$ cat config.mk
export PLATFORM = asap7
export DESIGN_NAME = pixel_burst_packer_flat
export DESIGN_NICKNAME = d
export VERILOG_FILES = /design/src/rtl/pixel_burst_packer_pkg.sv /design/src/rtl/pixel_burst_packer_if.sv /design/src/rtl/pixel_burst_packer_burst_buffer.sv /design/src/rtl/pixel_burst_packer.sv /design/src/flat_wrapper.sv
export SDC_FILE = /design/constraint.sdc
export NUM_CORES = 1
export LEC_CHECK = 0
export ABC_AREA = 1
export BUFFER_PORTS_ARGS = -buffer_cell BUFx2_ASAP7_75t_R
export CORE_UTILIZATION = 50
export CORNER = BC
export DETAILED_ROUTE_END_ITERATION = 10
export GPL_ROUTABILITY_DRIVEN = 0
export GPL_TIMING_DRIVEN = 0
export PLACE_DENSITY = 0.81
export SLEW_MARGIN = 20
export SYNTH_ARGS = -nofsm -noshare
export SYNTH_HDL_FRONTEND = slang
export SYNTH_SLANG_ARGS = --single-unit
export TNS_END_PERCENT = 50
$ cat constraint.sdc
# times in ps, capacitances in fF
create_clock -name CLK -period 250 [get_ports CLK]
set_input_delay 37.5 -clock CLK [delete_from_list [all_inputs] [get_ports CLK]]
set_output_delay 37.5 -clock CLK [all_outputs]
set_load 2 [all_outputs]
$ cat src/rtl/pixel_burst_packer_pkg.sv
// Shared types and elaboration-time helpers for the pixel burst packer.
package pixel_burst_packer_pkg;

  typedef enum logic [1:0] {
    StFill,
    StReq,
    StWrite
  } state_e;

  // Number of BurstLength-word bursts needed to store one frame.
  function automatic int unsigned bursts_per_frame(input int unsigned width,
                                                   input int unsigned height,
                                                   input int unsigned burst_len);
    return (width * height) / burst_len;
  endfunction

  // Index width for a range of n values, never narrower than one bit.
  function automatic int unsigned width_of(input int unsigned n);
    return (n > 1) ? $clog2(n) : 1;
  endfunction

endpackage

$ cat src/rtl/pixel_burst_packer_if.sv
// FIFO-side and SDRAM-side signals of the pixel burst packer.
// PIXEL_PACKER_FRAME_SYNC_EN adds the i_frame_sync input.
interface pixel_burst_packer_if #(
  parameter int unsigned PixelBitWidth   = 16,
  parameter int unsigned AddressWidth    = 24,
  parameter int unsigned BurstCountWidth = 16
);
  logic                       i_fifo_empty;
  logic [PixelBitWidth-1:0]   i_fifo_data;
  logic                       o_fifo_rd_en;
  logic                       o_enable;
  logic                       o_rw;
  logic [AddressWidth-1:0]    o_addr;
  logic [PixelBitWidth-1:0]   o_data;
  logic                       i_busy;
  logic                       i_valid_wr;
  logic                       o_frame_done;
  logic [BurstCountWidth-1:0] o_burst_count;
`ifdef PIXEL_PACKER_FRAME_SYNC_EN
  logic                       i_frame_sync;
`endif

  // Packer side.
  modport master (
    input  i_fifo_empty, i_fifo_data, i_busy, i_valid_wr,
`ifdef PIXEL_PACKER_FRAME_SYNC_EN
    input  i_frame_sync,
`endif
    output o_fifo_rd_en, o_enable, o_rw, o_addr, o_data, o_frame_done, o_burst_count
  );

  // FIFO / SDRAM controller side.
  modport slave (
    output i_fifo_empty, i_fifo_data, i_busy, i_valid_wr,
`ifdef PIXEL_PACKER_FRAME_SYNC_EN
    output i_frame_sync,
`endif
    input  o_fifo_rd_en, o_enable, o_rw, o_addr, o_data, o_frame_done, o_burst_count
  );
endinterface

$ cat src/rtl/pixel_burst_packer_burst_buffer.sv
// One burst worth of pixel words, written by index and read combinationally.
module pixel_burst_packer_burst_buffer #(
  parameter int unsigned Depth = 8,
  parameter int unsigned Width = 16,
  parameter int unsigned IdxW  = 3
) (
  input  logic             CLK,
  input  logic             wr_en_i,
  input  logic [IdxW-1:0]  wr_idx_i,
  input  logic [Width-1:0] wr_data_i,
  input  logic [IdxW-1:0]  rd_idx_i,
  output logic [Width-1:0] rd_data_o
);

  logic [Width-1:0] mem_q [Depth];

  // Store a returned FIFO word at the current fill position.
  always_ff @(posedge CLK) begin
    if (wr_en_i) mem_q[wr_idx_i] <= wr_data_i;
  end

  assign rd_data_o = mem_q[rd_idx_i];

endmodule

$ cat src/rtl/pixel_burst_packer.sv
// Pops pixels from the CLK-side FIFO, packs them into BurstLength-word bursts and
// issues one SDRAM write per burst at a frame-linear address.
// PIXEL_PACKER_FRAME_SYNC_EN enables realignment to BaseAddress on i_frame_sync.
module pixel_burst_packer
  import pixel_burst_packer_pkg::*;
#(
  parameter int unsigned PixelBitWidth = 16,
  parameter int unsigned FrameWidth    = 640,
  parameter int unsigned FrameHeight   = 480,
  parameter int unsigned BurstLength   = 8,
  parameter int unsigned AddressWidth  = 24,
  parameter int unsigned BaseAddress   = 0
) (
  input logic                  CLK,
  input logic                  RST,
  pixel_burst_packer_if.master bus
);

  localparam int unsigned BurstsPerFrame = bursts_per_frame(FrameWidth, FrameHeight, BurstLength);
  localparam int unsigned IdxW   = width_of(BurstLength);
  localparam int unsigned CountW = width_of(BurstsPerFrame);

  localparam logic [IdxW:0]         FillFull  = (IdxW + 1)'(BurstLength);
  localparam logic [IdxW:0]         FillLast  = (IdxW + 1)'(BurstLength - 1);
  localparam logic [IdxW-1:0]       LastWord  = IdxW'(BurstLength - 1);
  localparam logic [CountW-1:0]     LastBurst = CountW'(BurstsPerFrame - 1);
  localparam logic [AddressWidth-1:0] BaseAddr  = AddressWidth'(BaseAddress);
  localparam logic [AddressWidth-1:0] BurstStep = AddressWidth'(BurstLength);

  if ((FrameWidth * FrameHeight) % BurstLength != 0) begin : g_bad_frame
    $error("FrameWidth*FrameHeight must be a multiple of BurstLength");
  end
  if (BurstLength < 2 || (BurstLength & (BurstLength - 1)) != 0) begin : g_bad_burst
    $error("BurstLength must be a power of two of at least 2");
  end

  state_e                  state_q, state_d;
  logic [IdxW:0]           fill_q, fill_d;
  logic [IdxW-1:0]         word_q, word_d;
  logic [AddressWidth-1:0] addr_q, addr_d;
  logic [CountW-1:0]       count_q, count_d;
  logic                    done_q, done_d;
  logic                    pending_q, pending_d;
  logic                    rd_en_q, rd_en;
  logic                    buf_wr;
  logic [PixelBitWidth-1:0] buf_rd;
  logic                    frame_sync;

`ifdef PIXEL_PACKER_FRAME_SYNC_EN
  assign frame_sync = bus.i_frame_sync;
`else
  assign frame_sync = 1'b0;
`endif

  pixel_burst_packer_burst_buffer #(
    .Depth (BurstLength),
    .Width (PixelBitWidth),
    .IdxW  (IdxW)
  ) u_buffer (
    .CLK       (CLK),
    .wr_en_i   (buf_wr),
    .wr_idx_i  (fill_q[IdxW-1:0]),
    .wr_data_i (bus.i_fifo_data),
    .rd_idx_i  (word_q),
    .rd_data_o (buf_rd)
  );

  // State and datapath registers.
  always_ff @(posedge CLK) begin
    if (RST) begin
      state_q   <= StFill;
      fill_q    <= '0;
      word_q    <= '0;
      addr_q    <= BaseAddr;
      count_q   <= '0;
      done_q    <= 1'b0;
      pending_q <= 1'b0;
      rd_en_q   <= 1'b0;
    end else begin
      state_q   <= state_d;
      fill_q    <= fill_d;
      word_q    <= word_d;
      addr_q    <= addr_d;
      count_q   <= count_d;
      done_q    <= done_d;
      pending_q <= pending_d;
      rd_en_q   <= rd_en;
    end
  end

  // Next-state logic: fill the buffer, request the bus, stream the burst out.
  always_comb begin
    state_d   = state_q;
    fill_d    = fill_q;
    word_d    = word_q;
    addr_d    = addr_q;
    count_d   = count_q;
    done_d    = 1'b0;
    pending_d = pending_q;
    rd_en     = 1'b0;
    buf_wr    = 1'b0;
    unique case (state_q)
      StFill: begin
        word_d = '0;
        if (frame_sync) begin
          // Drop the partial burst; the read returning this cycle is discarded.
          fill_d    = '0;
          addr_d    = BaseAddr;
          count_d   = '0;
          pending_d = 1'b0;
        end else begin
          // rd_en_q counts the one read whose data has not landed yet.
          rd_en  = !RST && !bus.i_fifo_empty && ((fill_q + (IdxW + 1)'(rd_en_q)) < FillFull);
          buf_wr = rd_en_q;
          if (rd_en_q) begin
            fill_d = fill_q + 1'b1;
            if (fill_q == FillLast) state_d = StReq;
          end
        end
      end
      StReq: begin
        word_d = '0;
        if (frame_sync) pending_d = 1'b1;
        if (!bus.i_busy) state_d = StWrite;
      end
      StWrite: begin
        if (frame_sync) pending_d = 1'b1;
        if (bus.i_valid_wr) begin
          if (word_q == LastWord) begin
            state_d   = StFill;
            fill_d    = '0;
            word_d    = '0;
            pending_d = 1'b0;
            addr_d    = addr_q + BurstStep;
            count_d   = count_q + 1'b1;
            if (count_q == LastBurst) begin
              addr_d  = BaseAddr;
              count_d = '0;
              done_d  = 1'b1;
            end
            if (pending_q || frame_sync) begin
              addr_d  = BaseAddr;
              count_d = '0;
            end
          end else begin
            word_d = word_q + 1'b1;
          end
        end
      end
      default: state_d = StFill;
    endcase
  end

  assign bus.o_fifo_rd_en  = rd_en;
  assign bus.o_enable      = (state_q == StReq);
  assign bus.o_rw          = 1'b0;
  assign bus.o_addr        = addr_q;
  assign bus.o_data        = (state_q == StFill) ? '0 : buf_rd;
  assign bus.o_frame_done  = done_q;
  assign bus.o_burst_count = count_q;

endmodule
$ cat src/flat_wrapper.sv
// flat-port wrapper written by rule: the top's interface ports become plain ports
module pixel_burst_packer_flat import pixel_burst_packer_pkg::*;
#(
  parameter int unsigned PixelBitWidth = 16,
  parameter int unsigned FrameWidth    = 640,
  parameter int unsigned FrameHeight   = 480,
  parameter int unsigned BurstLength   = 8,
  parameter int unsigned AddressWidth  = 24,
  parameter int unsigned BaseAddress   = 0
)
  (CLK, RST, bus_i_fifo_empty, bus_i_fifo_data, bus_i_busy, bus_i_valid_wr, bus_o_fifo_rd_en, bus_o_enable, bus_o_rw, bus_o_addr, bus_o_data, bus_o_frame_done, bus_o_burst_count);
  pixel_burst_packer_if #(.PixelBitWidth(PixelBitWidth), .AddressWidth(AddressWidth)) bus_i ();
  input logic CLK;
  input logic RST;
  input wire logic [$bits(bus_i.i_fifo_empty)-1:0] bus_i_fifo_empty;
  input wire logic [$bits(bus_i.i_fifo_data)-1:0] bus_i_fifo_data;
  input wire logic [$bits(bus_i.i_busy)-1:0] bus_i_busy;
  input wire logic [$bits(bus_i.i_valid_wr)-1:0] bus_i_valid_wr;
  output wire logic [$bits(bus_i.o_fifo_rd_en)-1:0] bus_o_fifo_rd_en;
  output wire logic [$bits(bus_i.o_enable)-1:0] bus_o_enable;
  output wire logic [$bits(bus_i.o_rw)-1:0] bus_o_rw;
  output wire logic [$bits(bus_i.o_addr)-1:0] bus_o_addr;
  output wire logic [$bits(bus_i.o_data)-1:0] bus_o_data;
  output wire logic [$bits(bus_i.o_frame_done)-1:0] bus_o_frame_done;
  output wire logic [$bits(bus_i.o_burst_count)-1:0] bus_o_burst_count;
  assign bus_i.i_fifo_empty = bus_i_fifo_empty;
  assign bus_i.i_fifo_data = bus_i_fifo_data;
  assign bus_i.i_busy = bus_i_busy;
  assign bus_i.i_valid_wr = bus_i_valid_wr;
  assign bus_o_fifo_rd_en = bus_i.o_fifo_rd_en;
  assign bus_o_enable = bus_i.o_enable;
  assign bus_o_rw = bus_i.o_rw;
  assign bus_o_addr = bus_i.o_addr;
  assign bus_o_data = bus_i.o_data;
  assign bus_o_frame_done = bus_i.o_frame_done;
  assign bus_o_burst_count = bus_i.o_burst_count;
  pixel_burst_packer #(.PixelBitWidth(PixelBitWidth), .FrameWidth(FrameWidth), .FrameHeight(FrameHeight), .BurstLength(BurstLength), .AddressWidth(AddressWidth), .BaseAddress(BaseAddress)) u_core (.CLK(CLK), .RST(RST), .bus(bus_i));
endmodule
==> results.yml, run 1 <==
status:
  status: "finished with violations"
  violations: "negative setup slack"
cells_and_area:
  area_delta_synth_final_pct: 14.7
  final_cell_count_no_fill: 1226
  antenna_cells: 0
  nNetsFinal: 1118
  final_layout_size_suffix_gt1_frac: 0.342
pwr:
  intPower_mw: 1.86
  combPwrFrac: 0.110
  p_clk_frac: 0.371
  p_seq_frac: 0.518
  p_leak_nw: 94.6
  peakVddDrop_mv: 8.73
  powerDensity_nw_per_um2: 17400
  power.switching_mw: 0.622
  swShare: 0.251
critical_path:
  worstPathRequired_ps: 213
  critical_path_class: "register to output port"
  slowest_stage: "DFFHQNx1"
  crit_family: "buffers and inverters"
  crit_buf_inv: 4
  start_kind: "register"
  worstPathCellList: "INVx3, BUFx6f, BUFx12f, AO21x1, AND3x1, NOR2x1, BUFx3"
  worstPathMaxFanout: 10
  critPathCaptureType: "output port"
  critPathMaxStageDelay_ps: 48
  cp.arrival_ps: 232
floorplanning:
  die_height_um: 17.8
  die_w_um: 17.8
  core-area_um2: 246
  die_area_um2: 315
  rows: 58
  ios: 81
  initial_utilization: 0.505
sta:
  setup_ws_ps: -19.6
  hold_violations: 0
  rsz0062_at_grt: "yes"
  skew_ps: 4.94
  min_period_ps: 270
  max_freq_mhz: 3710
  setup_viol: 17
  relSlewSlack: 0.776
  timing.final.crit_share: 1.08
  final_max_slew_viol_count: 0
  tightestPinTransition_ps: 71.8
synth:
  synth_top_cell_by_area: "DFFHQNx1"
  synthSimpleGateAreaFrac: 0.264
  synth_comb_area_leader: "simple AND/OR/NAND/NOR gates"
  synth_fa_ha_area_frac: 0
  synth-seq-area-share: 0.420
  synth-warning-count: 1
  synth_xor_area_frac: 0.00775
  netlist_instances: 973
  synthTopCellsByArea: "DFFHQNx1 42%, NAND2x1 13%, OA21x2 11%"
  synth_area_um2: 124
  ys_ff_latch: 179
  syn_avg_cell_area_um2: 0.128
  synth_top_area_frac: 0.420
  synth_compound_area_frac: 0.251
  ys_types: 28
clock_tree:
  htreeDepth: 4
  clockRootBuffer: "BUFx4"
  cts_max_path_buffers: 2
  cts_tree: "done"
  clkTransAtPathRegs_ps: 15
  cts_buffers: 17
  cts_sinks: 179
  clk_latency_ps: 64
placement:
  dp_slack_ps: 12.5
  io_buffers: 76
  dp_cells: 1168
  place_hpwl_um: 1790
routing:
  avgRoutedWirePerCell_um: 2.02
  vias_per_cell: 7.10
  drtAntennaViolNets: 0
  drc: 0
  routed_wl_um: 2480
  dr.pass1.iters: 4
  drt_iter0_markers: 130
  vias: 8704
global_route:
  grt_max_degree: 17
  grt_overflow: 0
  grt_pass1_wl_um: 3930
  track_usage: 0.0953
  first_global_vias: 8040
job:
  drv_cap: 0
hold_path:
  hold_path.class: "input port to register"
-- final cells by class --
cell class | count | area (um^2)
Sequential cell | 179 | 52.2
Tie cell | 4 | 0.175
Tap cell | 116 | 3.38
Clock buffer | 21 | 3.95
Fill cell | 1213 | 104
Buffer | 57 | 5.37
Multi-Input combinational cell | 673 | 65.1
Timing Repair Buffer | 102 | 7.76
Clock inverter | 11 | 1.53
Inverter | 63 | 2.90
-- routing by layer --
metal  track usage  wire length [um]
M2           0.224               967
M3           0.195              1230
M4          0.0282               249
M5          0.0157                31
M6               0                 0
M7               0                 0
-- final timing paths --
kind | start | end | slack [ps] | cells past startpoint
worst max register to register | u_core.state_q[0] | u_core.bus.o_addr[23] | 11 | 7
worst max-delay path | register | bus_o_data[1] | -20 | 7
worst min register to register | u_core.bus.o_burst_count[14] | u_core.bus.o_burst_count[14] | 36 | 1
worst min-delay path | bus_i_fifo_empty | u_core.rd_en_q | 2 | 4
-- synth_stat cells --
master	instances
AND2x2	22
AND3x1	38
AND3x2	2
AND3x4	4
AND4x1	6
AO21x1	139
AO32x1	1
AOI211x1	1
AOI21x1	9
BUFx2	56
BUFx6f	1
DFFHQNx1	179
INVx1	60
INVx2	2
INVx3	1
NAND2x1	185
NAND3x1	14
NAND3x2	1
NOR2x1	68
NOR2x2	3
NOR3x1	4
OA211x2	4
OA21x2	136
OAI21x1	28
OR2x2	1
OR4x1	1
TIELOx1	1
XOR2x2	6
-- logic make-up (layout without fill, tap and decap cells) --
group,after synthesis,in the layout
AND/OR/NAND/NOR,349,349
flip-flops,179,179
AO/OA/AOI/OAI,318,318
buffers and inverters,120,254
other,1,4
XOR/XNOR,6,6
-- state kept, by name (all words and copies together) (netlist names), named ones only --
name	cells
u_core.u_buffer.mem_q	128
u_core.bus.o_addr	21
u_core.bus.o_burst_count	16
u_core.fill_q	4
u_core.word_q	3
u_core.state_q	2
u_core.bus.o_frame_done	1
u_core.rd_en_q	1
-- per-stage QoR --
step / TNS, ps / instance area, um^2 / util / hold slack, ps / power [mW]
floorplan: 0 / 124 / - / 32.8 / 1.55
global placement: 0 / 133 / 0.541 / 36.3 / 1.58
detailed placement: 0 / 133 / 0.541 / 36.3 / 1.59
CTS: -252 / 142 / 0.577 / 0.401 / 2.48
global route: -409 / 142 / 0.579 / 1.12 / 2.53
finish: -298 / 142 / 0.579 / 2.03 / 2.48
-- layout by cell type, fill, tap and decap left out, types with 21 or more instances in the layout --
| cell | synthesis | final |
|---|---|---|
| AND3x1 | 38 | 37 |
| AND2x2 | 22 | 21 |
| AO21x1 | 139 | 139 |
| BUFx2 | 56 | 122 |
| DFFHQNx1 | 179 | 176 |
| INVx1 | 60 | 57 |
| NAND2x1 | 185 | 185 |
| BUFx3 | 0 | 22 |
| OA21x2 | 136 | 136 |
| NOR2x1 | 68 | 68 |
| OAI21x1 | 28 | 28 |
-- timing repair --
action,in CTS,in global routing
resized for setup,60,10
endpoints found under the hold margin,95,1
setup endpoints to repair,17,17
hold buffers,19,1
cloned,1,1
pin swaps,3,12
setup buffers,4,1
-- power by group through the flow --
stage / clock [mW] / combinational (mW) / sequential [mW]
2_1_floorplan: 0 / 0.232 / 1.31
3_3_place_gp: 0 / 0.262 / 1.32
3_5_place_dp: 0 / 0.265 / 1.32
4_1_cts: 0.920 / 0.273 / 1.29
5_1_grt: 0.952 / 0.285 / 1.29
6_report: 0.920 / 0.273 / 1.29
-- worst min-delay path, cell delays in order --
cell and delay, ps:
BUFx2 10, BUFx2 12, INVx1 6, AND4x1 12
Note: power is estimated with default switching activity, not from simulation.
==> run 2, diff against run 1 <==
- CORE_UTILIZATION: 50 -> 39
- PLACE_DENSITY: 0.81 -> 0.69
==> run 2 against run 1 <==
The flow still finishes with violations (negative setup slack). Setup slack worse by 0.41 ps. Die area up 25%. Register-to-register slack better by 2 ps. First-iteration DRC count down 12%. Sequential power about the same. Combinational power about the same. Cell area up 0.11%. Global-route usage down 1.4 points. Clock skew down 0.86 ps. Wire length up 4.8%. Utilization down 12 points.
==> results.yml, run 2 (synthesized netlist as in run 1, its figures left out) <==
floorplanning:
  rows: 65
  die_height_um: 19.8
  ios: 81
  die_w_um: 19.8
  die_area_um2: 394
  initial_utilization: 0.398
  core-area_um2: 312
global_route:
  grt_pass1_wl_um: 4040
  grt_max_degree: 17
  track_usage: 0.0818
  first_global_vias: 8041
  grt_overflow: 0
routing:
  drt_iter0_markers: 114
  vias: 8641
  vias_per_cell: 6.99
  wl_m3_um: 1240
  dr_wl_m4_um: 221
  drtAntennaViolNets: 0
  routed_wl_um: 2600
  drt-m2-wl_um: 1090
  avgRoutedWirePerCell_um: 2.10
  dr.pass1.iters: 4
  drc: 0
cells_and_area:
  nFillCells: 1579
  area_delta_synth_final_pct: 14.8
  largest_register: "u_core.u_buffer.mem_q"
  post-route-util: 0.457
  mostFrequentLayoutCell: "NAND2x1"
  nNetsFinal: 1116
  antenna_cells: 0
  final_layout_size_suffix_gt1_frac: 0.341
  mostFrequentLayoutCells: "185 x NAND2x1, 175 x DFFHQNx1, 139 x AO21x1"
  largest_reg_flops: 128
  final_cell_count_no_fill: 1237
hold_path:
  min_to: "u_core.bus.o_burst_count[8]"
  hp-start: "RST"
  hold_path.class: "input port to register"
  hold_path_depth: 4
clock_tree:
  cts_tree: "done"
  cts_sinks: 179
  cts_max_path_buffers: 2
  cts_buffers: 17
  clk_latency_ps: 64
  clkTransAtPathRegs_ps: 14
  htreeDepth: 4
  clockRootBuffer: "BUFx4"
sta:
  skew_ps: 4.08
  tightestPinTransition_ps: 68.5
  fin_hold_ws_ps: 7.13
  setup_viol: 17
  setup_ws_ps: -20.0
  final_max_slew_viol_count: 0
  max_freq_mhz: 3700
  min_period_ps: 270
  timing.setup.tns_ps: -286
  rsz0062_at_grt: "yes"
  hold_violations: 0
  timing.final.crit_share: 1.08
  relSlewSlack: 0.786
status:
  violations: "negative setup slack"
  status: "finished with violations"
critical_path:
  worstPathRequired_ps: 213
  critical_path_class: "register to output port"
  r2r_start: "u_core.state_q[0]"
  reg2reg_depth: 7
  slowest_stage: "DFFHQNx2"
  start_kind: "register"
  crit_family: "flip-flops"
  cp_common_cell: "AO21x1"
  critPathCaptureType: "output port"
  worstPathMaxFanout: 10
  r2r_slack_ps: 13
  crit_buf_inv: 3
  r2r_end: "u_core.bus.o_addr[23]"
  cp.arrival_ps: 233
  critPathMaxStageDelay_ps: 53
  worstPathCellList: "BUFx6f, BUFx12f, AO21x1, AO21x1, NAND2x1, OAI21x1, NOR2x1, BUFx3"
pwr:
  peakVddDrop_mv: 6.34
  totalPowerFinal_mw: 2.56
  p_leak_nw: 94.5
  powerDensity_nw_per_um2: 18000
placement:
  place_hpwl_um: 1870
  io_buffers: 76
  dp_cells: 1182
job:
  drv_cap: 0
-- run 2: changes by cell type in the layout (fill, tap and decap cells not counted), sizes merged --
cell     before  now
BUF         180  177
CKINVDC       2    1
INV          72   73
-- run 2: worst max path at each step --
stage	from	endpoint	slack, ps	cells past startpoint
after floorplan	u_core.state_q[0]	u_core.bus.o_addr[8]	34	7
after global placement	bus_i_valid_wr	u_core.bus.o_addr[8]	11	8
after detailed placement	bus_i_valid_wr	u_core.bus.o_addr[8]	10	8
after CTS	register	bus_o_data[4]	-21	8
after global routing	register	bus_o_data[3]	-31	8
final	register	bus_o_data[4]	-20	8
-- run 2: layer usage --
metal  vias to the layer above  GRT usage  share of wire
M5                           0     0.0149          0.016
M7                           -          0              0
M4                          43     0.0296          0.085
M2                        4764      0.192           0.42
M1                        3449          -              -
M6                           0          0              0
M3                         385      0.162           0.48
-- run 2: repair_timing --
action | in CTS | in global routing
hold buffers | 19 | 2
gates resized for setup | 48 | 7
gates cloned | 2 | 0
hold endpoints to repair | 129 | 2
pin swaps | 11 | 5
setup buffers | 1 | 0
endpoints found under the setup margin | 17 | 17
-- run 2: layout make-up --
| class | count | area, um^2 | share of cell area |
|---|---|---|---|
| timing repair buffer | 99 | 7.39 | 0.0519 |
| multi-input combinational | 673 | 65.1 | 0.457 |
| tie | 4 | 0.175 | 0.00123 |
| timing repair inverter | 1 | 0.0583 | 0.000409 |
| tap | 130 | 3.79 | 0.0266 |
| buffer | 57 | 5.09 | 0.0357 |
| sequential | 179 | 52.3 | 0.367 |
| clock inverter | 10 | 1.25 | 0.00880 |
| inverter | 63 | 2.90 | 0.0204 |
| clock buffer | 21 | 4.55 | 0.0319 |
-- run 2: metrics by stage --
stage,setup WS (ps),instance area (um^2)
floorplan,34.0,124
global placement,11.4,134
detailed placement,9.88,134
CTS,-21.5,142
global route,-31.2,143
finish,-20.0,143
-- run 2: report_power, final --
| group | leakage [nW] | internal (mW) | switching, mW |
|---|---|---|---|
| combinational | 60.2 | 0.165 | 0.109 |
| sequential | 29.0 | 1.22 | 0.0597 |
| clock | 5.24 | 0.548 | 0.456 |
| total | 94.5 | 1.94 | 0.624 |
-- run 2: worst register-to-register path: stages, from the launching register on --
cell and delay (ps):
DFFHQNx1 51, INVx2 17, NOR2x2 14, NAND3x2 27
NOR2x2 28, AOI21x1 41, INVx3 29, AOI21x1 20
==> run 3, diff against run 2 <==
- ABC_AREA: 1 -> unset
==> run 3 against run 2 <==
Total power grew 3.7%. Critical path depth shrank 1. Combinational power grew 9.9%. Sequential power is essentially flat. Clock power grew 5%. Clock skew grew 0.55 ps. The run still ends with negative setup slack unresolved. Utilization grew 0.14 points. Via count shrank 1.1%. Synthesized cell count shrank 0.82%.
==> results.yml, run 3 <==
status:
  status: "finished with violations"
  violations: "negative setup slack"
routing:
  vias: 8546
  dr.pass1.iters: 3
  drt_iter0_markers: 201
  drtAntennaViolNets: 0
  drc: 0
  vias_per_cell: 6.96
  avgRoutedWirePerCell_um: 2.02
  routed_wl_um: 2480
clock_tree:
  clk_latency_ps: 65
  cts_max_path_buffers: 2
  cts_buffers: 17
  clockRootBuffer: "BUFx4"
  clkTransAtPathRegs_ps: 13
  cts_sinks: 179
  cts_tree: "done"
  htreeDepth: 4
cells_and_area:
  fin_area_um2: 139
  largest_register: "u_core.u_buffer.mem_q"
  nFillCells: 1484
  final_layout_size_suffix_gt1_frac: 0.371
  area_delta_synth_final_pct: 15.1
  mostFrequentLayoutCells: "177 x DFFHQNx1, 161 x NAND2x1, 140 x BUFx2"
  mostFrequentLayoutCell: "DFFHQNx1"
  antenna_cells: 0
  largest_reg_flops: 128
  nNetsFinal: 1108
global_route:
  grt_overflow: 0
  grt_pass1_wl_um: 3920
  first_global_vias: 7967
  track_usage: 0.0795
  grt_max_degree: 17
sta:
  min_period_ps: 280
  final_max_slew_viol_count: 0
  timing.final.crit_share: 1.12
  setup_ws_ps: -30.0
  skew_ps: 4.64
  setup_viol: 17
  relSlewSlack: 0.848
  fin_hold_ws_ps: 7.50
  rsz0062_at_grt: "yes"
  hold_violations: 0
  max_freq_mhz: 3570
  tightestPinTransition_ps: 48.6
critical_path:
  r2r_start: "u_core.state_q[0]"
  critical_path_class: "register to output port"
  crit_buf_inv: 3
  slowest_stage: "DFFHQNx2"
  start_kind: "register"
  cp.arrival_ps: 242
  worstPathMaxFanout: 10
  reg2reg_depth: 7
  critPathCaptureType: "output port"
  worstPathCellList: "BUFx3, BUFx6f, NAND2x1, OA211x2, OR3x1, AND3x1, BUFx2"
  crit_family: "buffers and inverters"
  r2r_end: "u_core.bus.o_addr[20]"
  critPathMaxStageDelay_ps: 50
  r2r_slack_ps: 20
  worstPathRequired_ps: 213
floorplanning:
  initial_utilization: 0.398
  ios: 81
  die_height_um: 19.6
  die_w_um: 19.6
  die_area_um2: 383
  core-area_um2: 302
  rows: 64
placement:
  post_dp_cell_area_um2: 130
  place_hpwl_um: 1800
  io_buffers: 76
hold_path:
  hold_path_depth: 4
  min_to: "u_core.rd_en_q"
  hp-start: "bus_i_fifo_empty"
  hold_path.class: "input port to register"
pwr:
  totalPowerFinal_mw: 2.65
  powerDensity_nw_per_um2: 19100
  peakVddDrop_mv: 7.21
  p_leak_nw: 95.8
synth:
  ys_ff_latch: 179
  synth_ff_type: "DFFHQNx1"
  synth-warning-count: 1
  synthTopCellsByArea: "DFFHQNx1 43%, NAND2x1 12%, OA21x2 7.2%"
  synth.most_common_cell: "DFFHQNx1"
  synth_top_cell_by_area: "DFFHQNx1"
  synth-seq-area-share: 0.433
  netlist_instances: 965
  synth_commonest_cells: "179 x DFFHQNx1, 161 x NAND2x1, 115 x INVx1"
  synth_top_area_frac: 0.433
  ys_types: 23
  synth_area_um2: 120
  synth_async_sr_flop_share: 0
  syn_avg_cell_area_um2: 0.125
job:
  drv_cap: 0
## run 3: worst register-to-register path: stages (launching register included)
cell      delay, ps
DFFHQNx1         52
INVx1            18
OR5x1            33
BUFx3            19
OR4x1            35
OA21x2           31
BUFx6f           21
AND2x2           17
## run 3: area by class of cell
class                           count  area [um^2]  area share
Clock inverter                      9        0.948     0.00684
Buffer                             66         5.93      0.0428
Multi-Input combinational cell    604         58.2       0.420
Tap cell                          128         3.73      0.0269
Tie cell                            4        0.175     0.00126
Sequential cell                   179         52.2       0.377
Clock buffer                       23         5.03      0.0363
Inverter                          115         5.03      0.0363
Timing Repair Buffer              100         7.36      0.0531
## run 3: logic make-up (layout without fill, tap and decap cells)
group	Yosys count	in the layout	synth area share
AOI/OAI and AO/OA	212	212	0.183
xor gates and xnor gates	17	17	0.0226
other	1	4	0.000363
DFF	179	179	0.433
and+or+nand+nor	375	375	0.277
buffers and inverters	181	313	0.0832
## run 3: metrics by stage
step | setup TNS [ps] | setup WS, ps | instances | utilization
5_1_grt | -596 | -37.7 | 1228 | 0.459
4_1_cts | -465 | -29.9 | 1227 | 0.458
2_1_floorplan | 0 | 34.9 | 968 | -
6_report | -466 | -30.0 | 1228 | 0.459
3_5_place_dp | 0 | 21.5 | 1172 | 0.429
3_3_place_gp | 0 | 21.2 | 1172 | 0.429
## run 3: power by group
part / internal (mW) / switching (mW)
Sequential: 1.23 / 0.0719
Clock: 0.594 / 0.455
Combinational: 0.185 / 0.116
Total: 2.01 / 0.643
## run 3: worst max-delay path by stage
stage                 startpoint                      endpoint  slack, ps  cells past startpoint
2_1_floorplan  u_core.state_q[0]  u_core.bus.o_burst_count[14]         35                      7
3_3_place_gp   u_core.state_q[0]  u_core.bus.o_burst_count[14]         21                      7
3_5_place_dp            register                 bus_o_data[1]         22                      7
4_1_cts                 register                bus_o_data[15]        -30                      7
5_1_grt                 register                 bus_o_data[4]        -38                      7
6_report                register                bus_o_data[12]        -30                      7
## run 3: layer usage
layer / part of all wire / GRT usage / wire length, um / vias up
M3: 0.48 / 0.156 / 1180 / 392
M7: 0 / 0 / 0 / -
M2: 0.42 / 0.191 / 1050 / 4685
M1: - / - / - / 3417
M5: 0.021 / 0.0173 / 52 / 0
M4: 0.081 / 0.0236 / 202 / 52
M6: 0 / 0 / 0 / 0
## run 3: what timing repair did
action                                  in CTS  in global routing
setup buffers                                2                  0
gates resized for setup                     38                  2
pin swaps                                    1                  0
endpoints found under the hold margin      113                  1
endpoints found under the setup margin      17                 17
gates cloned                                 1                  0
hold buffers                                20                  1
